File: src/rtl/led_shift_pkg.sv
// Shared constants for the LED shift engine: run-mode codes, bounce directions and prescaler sizing.
// Optional speed-select build is enabled with LED_SPEED_SEL_EN.
package led_shift_pkg;

    localparam logic [1:0] MODE_ROTL    = 2'b00;
    localparam logic [1:0] MODE_ROTR    = 2'b01;
    localparam logic [1:0] MODE_BOUNCE  = 2'b10;
    localparam logic [1:0] MODE_JOHNSON = 2'b11;

    localparam logic DIR_LEFT  = 1'b0;
    localparam logic DIR_RIGHT = 1'b1;

    // Prescaler counter width: enough bits to hold DIV-1, never narrower than one bit.
    function automatic int div_cw(input int div);
        return (div > 1) ? $clog2(div) : 1;
    endfunction

endpackage

File: src/rtl/shift_tick_div.sv
// Step prescaler: emits step_pulse once every DIV enabled cycles; clr restarts the count.
// With LED_SPEED_SEL_EN defined, a speed input divides the period by 1/2/4/8.
module shift_tick_div #(
    parameter int DIV = 50000000,
    parameter int CW  = 26
) (
    input  logic       clk,
    input  logic       reset,
    input  logic       en,
    input  logic       clr,
`ifdef LED_SPEED_SEL_EN
    input  logic [1:0] speed,
`endif
    output logic       step_pulse
);

    logic [CW-1:0] count_q;
    logic [CW-1:0] count_d;
    logic [CW-1:0] thr;
    logic          thr_hit;

`ifdef LED_SPEED_SEL_EN
    logic [31:0] scaled_div;

    always_comb begin
        scaled_div = 32'(DIV) >> speed;
        thr        = (scaled_div == 32'd0) ? '0 : CW'(scaled_div - 32'd1);
    end

    // A speed increase can leave the count above the new threshold; that wraps immediately.
    assign thr_hit = (count_q >= thr);
`else
    assign thr     = CW'(DIV - 1);
    assign thr_hit = (count_q == thr);
`endif

    assign step_pulse = en && !clr && thr_hit;

    always_comb begin
        count_d = count_q;
        if (clr) begin
            count_d = '0;
        end else if (en) begin
            count_d = step_pulse ? '0 : count_q + CW'(1);
        end
    end

    always_ff @(posedge clk) begin
        if (reset) begin
            count_q <= '0;
        end else begin
            count_q <= count_d;
        end
    end

endmodule

File: src/rtl/led_shift_engine.sv
// Running-light engine: rotate, bounce and Johnson patterns stepped by an internal prescaler.
// Define LED_SPEED_SEL_EN to add the speed[1:0] rate-select input.
module led_shift_engine
    import led_shift_pkg::*;
#(
    parameter int WIDTH = 8,
    parameter int DIV   = 50000000
) (
    input  logic             clk,
    input  logic             reset,
    input  logic             en,
    input  logic [1:0]       mode,
    input  logic             load,
    input  logic [WIDTH-1:0] load_data,
`ifdef LED_SPEED_SEL_EN
    input  logic [1:0]       speed,
`endif
    output logic [WIDTH-1:0] Q,
    output logic             dir,
    output logic             tick
);

    localparam int CW = div_cw(DIV);

    logic             step;
    logic [WIDTH-1:0] q_q, q_d;
    logic             dir_q, dir_d;
    logic             tick_q, tick_d;
    logic [WIDTH-1:0] rotl, rotr, johnson;
    logic [WIDTH-1:0] stepped_q;
    logic             stepped_dir;

    shift_tick_div #(
        .DIV(DIV),
        .CW (CW)
    ) u_tick_div (
        .clk       (clk),
        .reset     (reset),
        .en        (en),
        .clr       (load),
`ifdef LED_SPEED_SEL_EN
        .speed     (speed),
`endif
        .step_pulse(step)
    );

    genvar gi;
    generate
        for (gi = 0; gi < WIDTH; gi++) begin : g_rot
            assign rotl[gi] = q_q[(gi + WIDTH - 1) % WIDTH];
            assign rotr[gi] = q_q[(gi + 1) % WIDTH];
        end
    endgenerate

    assign johnson = {q_q[WIDTH-2:0], ~q_q[WIDTH-1]};

    always_comb begin
        stepped_q   = q_q;
        stepped_dir = dir_q;
        case (mode)
            MODE_ROTL: stepped_q = rotl;
            MODE_ROTR: stepped_q = rotr;
            MODE_BOUNCE: begin
                // Reaching an edge turns around within the same step, so the edge bit lights once.
                if (dir_q == DIR_LEFT) begin
                    if (q_q[WIDTH-1]) begin
                        stepped_dir = DIR_RIGHT;
                        stepped_q   = q_q >> 1;
                    end else begin
                        stepped_q   = q_q << 1;
                    end
                end else begin
                    if (q_q[0]) begin
                        stepped_dir = DIR_LEFT;
                        stepped_q   = q_q << 1;
                    end else begin
                        stepped_q   = q_q >> 1;
                    end
                end
            end
            default: stepped_q = johnson;
        endcase
    end

    always_comb begin
        q_d    = q_q;
        dir_d  = dir_q;
        tick_d = 1'b0;
        if (load) begin
            q_d = load_data;
        end else if (step) begin
            q_d    = stepped_q;
            dir_d  = stepped_dir;
            tick_d = 1'b1;
        end
    end

    always_ff @(posedge clk) begin
        if (reset) begin
            q_q    <= {{(WIDTH-1){1'b0}}, 1'b1};
            dir_q  <= DIR_LEFT;
            tick_q <= 1'b0;
        end else begin
            q_q    <= q_d;
            dir_q  <= dir_d;
            tick_q <= tick_d;
        end
    end

    assign Q    = q_q;
    assign dir  = dir_q;
    assign tick = tick_q;

endmodule
File: config.mk
export PLATFORM = asap7
export DESIGN_NAME = led_shift_engine
export DESIGN_NICKNAME = d
export VERILOG_FILES = /design/src/rtl/led_shift_pkg.sv /design/src/rtl/shift_tick_div.sv /design/src/rtl/led_shift_engine.sv
export SDC_FILE = /design/constraint.sdc
export NUM_CORES = 1
export LEC_CHECK = 0
export ABC_AREA = 1
export BUFFER_PORTS_ARGS = -buffer_cell BUFx4_ASAP7_75t_R
export CORE_ASPECT_RATIO = 1.25
export CORE_MARGIN = 1
export CORE_UTILIZATION = 40
export CORNER = BC
export CTS_CLUSTER_SIZE = 14
export DETAILED_ROUTE_END_ITERATION = 8
export GPL_TIMING_DRIVEN = 0
export RECOVER_POWER = 25
export SYNTH_ARGS = -nofsm -noshare
export SYNTH_HDL_FRONTEND = slang
export SYNTH_SLANG_ARGS = --single-unit
File: constraint.sdc
# times in ps, capacitances in fF
create_clock -name clk -period 210 [get_ports clk]
set_input_delay 21 -clock clk [delete_from_list [all_inputs] [get_ports clk]]
set_output_delay 21 -clock clk [all_outputs]
set_load 2 [all_outputs]
* Word-level counts from Yosys, hierarchy flattened *
Cells that the tools add are included.

word-level totals
  logic and storage cells = 28
  register bits after elaboration = 36
  input bits = 14

cells by class
  bitwise gates (word level) = 2
  add/sub/neg operators = 1
  muxes and demuxes = 11
  reductions and logical operators = 7
  equality and inequality tests = 3

operators with widths
  cell                   number
  $mux 8                 5
  $add 26x1->26 const B  1
  $eq 26x26->1 const B   1
  $mux 26                1
  $pmux 8 s3             1
  $mux 1                 4
  $reduce_and 3->1       1
  $eq 2x1->1 const B     1
  $eq 2x2->1 const B     1
  $logic_and 1x1->1      2
  $logic_not 2->1        1
  $not 1->1              2
  $reduce_bool 2->1      1
  $reduce_or 2->1        1
  $logic_not 1->1        1

* Depth between registers and ports, before layout *
Gate-level depths: netlist of run 1.

  depth after elaboration = 5
  mapped depth = 9
  gate-level depth less buffers = 8

* By module *
Synthesis of run 1 repeated with hierarchy kept, for this count alone.

unflattened totals
  cells, all modules = 329
  area total of the unflattened synthesis = 41.611 um^2

modules (own cells, without submodules)
  module            times used  area an instance (um^2)  cells each  sequential area each (um^2)
  shift_tick_div    1           27.512                   215         7.582
  led_shift_engine  1           14.099                   114         2.916

* Worst setup path before layout of run 1 *
No wires, ideal clock.

  kind = reg2reg
  start = register u_tick_div.count_q[0]
  end = register u_tick_div.count_q[25]
  slack = 24.6 ps
  library setup time = 14.6 ps
  data arrival time = 170.8 ps
  buffers on the path = 0
  cell stages (with the launch flop) = 9
  data required time = 195.4 ps
  cell sequence = DFFHQNx1 NOR2x2 NAND2x2 INVx3 NAND2x2 NOR2x2 AOI21x1 INVx5 NOR3x1

on the way
  word-level cells in the longest chain between the ends = 3
  elaborated cells on any way between the ends = 4
  classes of those cells = add/sub (1); eq/ne (1); mux (1); reduce/logical (1)

ends and longest elaborated chain
  element                                                RTL line              source
  from (decl)                                            shift_tick_div.sv:17  logic [CW-1:0] count_q;
  from (signal assigned)                                 shift_tick_div.sv:52  count_q <= count_d;
  branches (longest 2 deep; another with $add 26x1->26)  -
  $mux 26 (*)                                            shift_tick_div.sv:44  count_d = step_pulse ? '0 : count_q + CW'(1);

Mark *: on every way between the ends.
A chain may end at the register's enable or synchronous reset.

* Worst setup path after layout of run 1 *
  start = register u_tick_div.count_q[0]
  end = register u_tick_div.count_q[11]

The elaborated chain is that of the path after synthesis.

==> results of run 1 <==
-- kinds of logic after synthesis --
kind of cell | count (synthesis)
and+or+nand+nor | 195
AOI/OAI and AO/OA | 69
DFF | 36
xor gates and xnor gates | 6
buffers and inverters | 59
-- worst paths after layout --
check | startpoint | to | cells past startpoint
worst min register to register | u_tick_div.count_q[3] | u_tick_div.count_q[3] | 1
worst min-delay path | reset | Q[4] | 3
worst max register to register | u_tick_div.count_q[0] | u_tick_div.count_q[11] | 8
worst max-delay path | u_tick_div.count_q[0] | u_tick_div.count_q[11] | 8
-- worst register-to-register path: cells and delay by family (launching register included) --
family                 cells  stage delay (ps)
AO/OA/AOI/OAI              2               22
buffers and inverters      1               12
AND/OR/NAND/NOR            5              102
flip-flops                 1               49
-- flip-flops by register name, indices dropped and copies added (netlist names) --
register	flops
Q	8
tick	1
dir	1
u_tick_div.count_q	26
-- per-stage QoR --
step	power, mW	std cells	setup slack [ps]	util, %	hold slack [ps]
CTS	0.549	475	2.58	46.6	3.48
floorplan	0.347	365	24.6	-	34.3
global route	0.561	476	11.0	46.8	3.62
global placement	0.370	467	2.74	45.7	38.5
detailed placement	0.371	467	2.89	45.7	38.5
finish	0.546	476	18.0	46.8	4.10
-- metal layers --
metal	track usage, %	share of wire, %	up-vias
M1	-	-	1199
M2	13.5	38	1464
M3	15.0	55	64
M4	1.36	4.1	21
M5	2.12	2.6	0
M6	0	0	0
M7	0	0	-
-- cell usage in the layout, fill, tap and decap left out, drive strengths merged, types with 4 or more instances in the layout --
| cell type | instances |
|---|---|
| BUF | 41 |
| DFFHQN | 36 |
| NOR3 | 10 |
| OA21 | 5 |
| NOR2 | 80 |
| OR2 | 5 |
| AND3 | 11 |
| XOR2 | 4 |
| NAND3 | 7 |
| AOI21 | 28 |
| INV | 47 |
| NAND2 | 70 |
| AOI211 | 6 |
| AND2 | 11 |
| OAI21 | 23 |
| AO21 | 5 |
-- report_power, final --
part | internal (mW) | leakage (nW) | switching, mW
registers | 0.263 | 5.89 | 0.00675
clock network | 0.0952 | 0.652 | 0.0887
logic | 0.0365 | 19.3 | 0.0556
total | 0.395 | 25.8 | 0.151
-- cell type report --
type / count / area [µm²] / share of cell area, %
Sequential cell: 36 / 10.5 / 22.4
Tap cell: 82 / 2.39 / 5.09
Inverter: 47 / 2.17 / 4.63
Timing Repair Buffer: 22 / 2.26 / 4.81
Buffer: 12 / 0.904 / 1.92
Multi-Input combinational cell: 270 / 27.9 / 59.5
Clock buffer: 7 / 0.816 / 1.74
-- what timing repair did --
action                                 CTS  global route
hold buffers                             1             0
setup endpoints to repair                0             7
setup buffers                            0             1
endpoints found under the hold margin    4             0
==> metrics.md, run 1 <==
| Metric | Value |
|---|---|
| Mapped Cells | `365` |
| Delay of the slowest critical-path stage | `49 ps` |
| CTS resizes | `0` |
| WL M3 | `420 µm` |
| GPL Wtd Cong | `0.511` |
| Synth Flop Type | `DFFHQNx1` |
| Cell family with most CP delay | `simple AND/OR/NAND/NOR gates` |
| FILL cells | `580` |
| Final Net Count | `408` |
| # rows | `41` |
| GRT Total Usage | `6.67%` |
| Root Driver | `BUFx4` |
| Post-synthesis async set-or-reset flop share | `0%` |
| Synth area leaders | `DFFHQNx1 (25%), NOR2x1 (16%), NAND2x1 (14%)` |
| Main combinational cell family by area after synthesis | `simple AND/OR/NAND/NOR gates` |
| Largest net degree at the start of global routing | `11` |
| Initial core utilization | `41.3%` |
| Skew-Pair Late Insertion Delay | `42 ps` |
| #FFs+latches synth | `36` |
| Ports | `24` |
| Critical path type | `reg2reg` |
| Design area | `47.0 µm²` |
| Mean Syn Cell Area | `0.114 µm²` |
| Drt first pass iters | `3` |
| Worst endpoint required time | `243 ps` |
| Final setup fails | `0` |
| Post-route ant nets | `0` |
| Syn_nets | `379` |
| Post-synthesis compound-gate area fraction | `19.7%` |
| Final critical-path required period | `192 ps` |
| Vias in the first global route | `2744` |
| Port Buffers | `20` |
| CP arrival | `225 ps` |
| Area grow syn2layout | `13.1%` |
| Area post-placement | `45.9 µm²` |
| Congestion Overflow GR | `0` |
| DIE WIDTH | `11.1 µm` |
| Final period util | `91.4%` |
| Adder-cell area share of the yosys netlist | `0%` |
| P_leak | `25.8 nW` |
| IR Drop Worst-Case VDD | `0.00427 V` |
| Fmax | `5210 MHz` |
| Crit-path cells | `NOR2x2, NAND2x2, NOR2x2, NAND2x2, INVx2, NAND2x1, OAI21x1, AOI21x1` |
| Inserted Clock Buffers | `5` |
| Share of cells above drive strength 1 | `20.8%` |
| Drt drc | `0` |
| Hold crit path type | `in2reg` |
| RSZ-0062 raised after global routing | `no` |
| Setup tns final | `0 ps` |
| Worst slew pin tran | `62.1 ps` |
| Final Hold Viols | `0` |
| Slew HR | `80.6%` |
| First-pass GRT wire length | `1.27 mm` |
| Max-Cap Viols | `0` |
| Skew final | `2.14 ps` |
| CTS tree | `built` |
| Synth Cell Area | `41.5 µm²` |
| Drt wl/cell | `1.61 µm` |
| Worst Path Buf+Inv | `1` |
| Fraction of post-synthesis cell area in the top cell type by area | `25.3%` |
| Die H | `13.4 µm` |
| Yosys cell types | `25` |
| Reg2Reg Setup Slack | `18 ps` |
| Syn. warnings | `1` |
| Slowest cell on crit path | `DFFHQNx1` |
| Routed WL | `764 µm` |
| Via density | `5.77` |
| PD cells | `11600 mW/mm²` |
| Status | `completed` |
| Max H-tree Level | `2` |
| CTS max path bufs | `2` |
| Max Slew Vio Count | `0` |
| Synth area leader | `DFFHQNx1` |
| Antenna diodes | `0` |
| Total core area | `100 µm²` |
| M2 wire length | `292 µm` |
| Post-synthesis xor/xnor area fraction | `2.32%` |
| Routed length on M4 | `31 µm` |
| Reg clk slew, reported paths | `16 ps` |
| Sequential element share of the synthesized area | `25.3%` |
| Vias | `2748` |
| CP Capture Type | `flip-flop` |
| Commonest cells post-synth | `NOR2x1 (76), NAND2x1 (66), INVx1 (43)` |
| CP Max Fanout | `6` |
| Die area | `149 µm²` |
| Critical Path Source Type | `flip-flop` |
| Dominant cell by count in the synthesized netlist | `NOR2x1` |
| Simple-gate area share of the yosys netlist | `45.2%` |
| Final HPWL DP | `628 µm` |
| Clock sinks | `36` |
| Initial DRC Count | `60` |
Power figures use the tool's default switching activity.
==> inputs of run 2 (changes only) <==
--- a/config.mk
+++ b/config.mk
@@ -15,6 +15,7 @@
 export DETAILED_ROUTE_END_ITERATION = 8
 export GPL_TIMING_DRIVEN = 0
 export RECOVER_POWER = 25
+export REMOVE_ABC_BUFFERS = 1
 export SYNTH_ARGS = -nofsm -noshare
 export SYNTH_HDL_FRONTEND = slang
 export SYNTH_SLANG_ARGS = --single-unit
==> run 2 against run 1 <==
Routed wire length is 1.6% lower. Largest power group unchanged. Sequential share of layout area is 0.32 points higher. Flip-flop and latch count unchanged. Via count shrank 1.0%. Total power is 2.5% lower. Register-to-register slack hardly changed. Critical path type unchanged. Combinational power is essentially flat.
==> metrics.md, run 2 (synthesis gave the netlist of run 1 again) <==
| Metric | Value |
|---|---|
| Slowest cell on crit path | `DFFHQNx1` |
| Final period util | `91.7% (+0.29 points)` |
| Drt drc | `0 (unchanged)` |
| Initial core utilization | `41.3% (unchanged)` |
| Final setup fails | `0 (unchanged)` |
| WHS | `3.95 ps (-0.147 ps)` |
| Port Buffers | `23 (+15%)` |
| Area post-placement | `45.3 µm² (-1.3%)` |
| CTS tree | `built` |
| Vias in the first global route | `2712 (-1.2%)` |
| Drt first pass iters | `4 (+1)` |
| Final HPWL DP | `611 µm (-2.7%)` |
| Critical path type | `reg2reg` |
| Die H | `13.4 µm (unchanged)` |
| Worst Hold Launch | `reset` |
| Pre-CTS WS | `-30.0 ps (-32.9 ps)` |
| Clock sinks | `36 (unchanged)` |
| Largest Register | `u_tick_div.count_q` |
| CTS max path bufs | `2 (unchanged)` |
| Area grow syn2layout | `11.5%` |
| Largest net degree at the start of global routing | `13 (+2)` |
| Most frequent cells in the layout | `NOR2x1 (76), NAND2x1 (66), INVx1 (43)` |
| DIE WIDTH | `11.1 µm (unchanged)` |
| Skew final | `2.31 ps (+0.177 ps)` |
| Die area | `149 µm² (unchanged)` |
| Slew HR | `70.4% (-10 points)` |
| CP Max Fanout | `6 (unchanged)` |
| Final critical-path required period | `193 ps (+0.614 ps)` |
| Crit-path cells | `NOR2x2, NAND2x2, NOR2x2, NAND2x2, INVx2, NAND2x1, OAI21x1, AOI21x1` |
| Inserted Clock Buffers | `5 (unchanged)` |
| Worst setup path startpoint | `u_tick_div.count_q[0]` |
| Reg clk slew, reported paths | `17 ps (about the same)` |
| Worst slew pin tran | `94.6 ps (+32.6 ps)` |
| Final Net Count | `399 (-2.2%)` |
| RSZ-0062 raised after global routing | `no` |
| # rows | `41 (unchanged)` |
| Max Slew Vio Count | `0 (unchanged)` |
| Vias | `2720 (-1.0%)` |
| Max reg flops | `26 (unchanged)` |
| Routed WL | `752 µm (-1.6%)` |
| Share of cells above drive strength 1 | `19.0% (-1.9 points)` |
| Critical Path Source Type | `flip-flop` |
| Congestion Overflow GR | `0 (unchanged)` |
| Final Hold Viols | `0 (unchanged)` |
| Via density | `5.82 (+0.89%)` |
| P_leak | `25.0 nW (-3.3%)` |
| FILL cells | `566 (-2.4%)` |
| First-pass GRT wire length | `1.25 mm (-1.7%)` |
| Max-Cap Viols | `0 (unchanged)` |
| CP Capture Type | `flip-flop` |
| Hold crit path type | `in2reg` |
| Delay of the slowest critical-path stage | `49 ps (about the same)` |
| Antenna diodes | `0 (unchanged)` |
| Util after Layout | `46.1% (-0.67 points)` |
| CTS resizes | `0 (unchanged)` |
| Max H-tree Level | `2 (unchanged)` |
| Fmax | `5190 MHz (-0.32%)` |
| Power Total | `0.532 mW (-2.5%)` |
| GRT Total Usage | `6.59% (-0.080 points)` |
| Design area | `46.3 µm² (-1.4%)` |
| Drt wl/cell | `1.61 µm (+0.33%)` |
| Commonest non-fill, non-tap cell in the layout | `NOR2x1` |
| IR Drop Worst-Case VDD | `0.00297 V (-30%)` |
| Initial DRC Count | `24 (-60%)` |
| Status | `completed` |
| Reg2Reg Launch Point | `u_tick_div.count_q[0]` |
| Root Driver | `BUFx4` |
| Final setup margin | `17.4 ps (-0.614 ps)` |
| Ports | `24 (unchanged)` |
| Total core area | `100 µm² (unchanged)` |
| Skew-Pair Late Insertion Delay | `42 ps (about the same)` |
| Worst endpoint required time | `243 ps (about the same)` |
| GPL Wtd Cong | `0.507 (-0.70%)` |
| CP arrival | `226 ps (about the same)` |
| Post-route ant nets | `0 (unchanged)` |
| PD cells | `11500 mW/mm² (-1.1%)` |
## run 2: cell types whose count changed in the layout (fill, tap and decap cells not counted)
cell / delta
BUFx2: -11
BUFx4f: +2
BUFx3: -2
BUFx4: +3
BUFx12: -1
## run 2: timing repair
item                       CTS  global route
hold buffers                 1             0
hold endpoints to repair     4             0
setup buffers                0             1
setup endpoints to repair    0             8
## run 2: final timing paths
path	cells past startpoint	slack, ps	end
hold reg to reg	1	46	u_tick_div.count_q[3]
setup reg to reg	8	17	u_tick_div.count_q[11]
setup / recovery	8	17	u_tick_div.count_q[11]
hold / removal	3	4	Q[2]
## run 2: stage by stage
stage / TNS [ps] / std cells
floorplan: 0 / 353
global placement: -398 / 458
detailed placement: -376 / 458
CTS: 0 / 466
global route: 0 / 467
finish: 0 / 467
## run 2: cell type report
cell class | count | area [µm²] | share of cell area (%)
Multi-Input combinational cell | 270 | 27.9 | 60.3
Sequential cell | 36 | 10.5 | 22.7
Timing Repair Buffer | 25 | 2.57 | 5.54
Tap cell | 82 | 2.39 | 5.17
Inverter | 47 | 2.17 | 4.69
Clock buffer | 7 | 0.744 | 1.61
## run 2: metal layers
metal | part of all wire, % | GRT usage, % | wire [µm] | vias up
M2 | 40 | 13.7 | 298 | 1457
M5 | 2.1 | 1.84 | 16 | 0
M6 | 0 | 0 | 0 | 0
M4 | 3.5 | 1.47 | 26 | 14
M1 | - | - | - | 1181
M7 | 0 | 0 | 0 | -
M3 | 55 | 14.7 | 410 | 68
## run 2: critical path: cells and delay by family, from the launching register on
family / cells / cell delay [ps]
simple gates: 5 / 97
flops: 1 / 49
compound gates: 2 / 22
buf+inv: 1 / 11
## run 2: power by group
group	switching, mW	total [mW]	leakage, nW	internal [mW]
combinational	0.0554	0.0921	18.5	0.0367
clock	0.0901	0.170	0.554	0.0801
sequential	0.00687	0.270	5.89	0.263
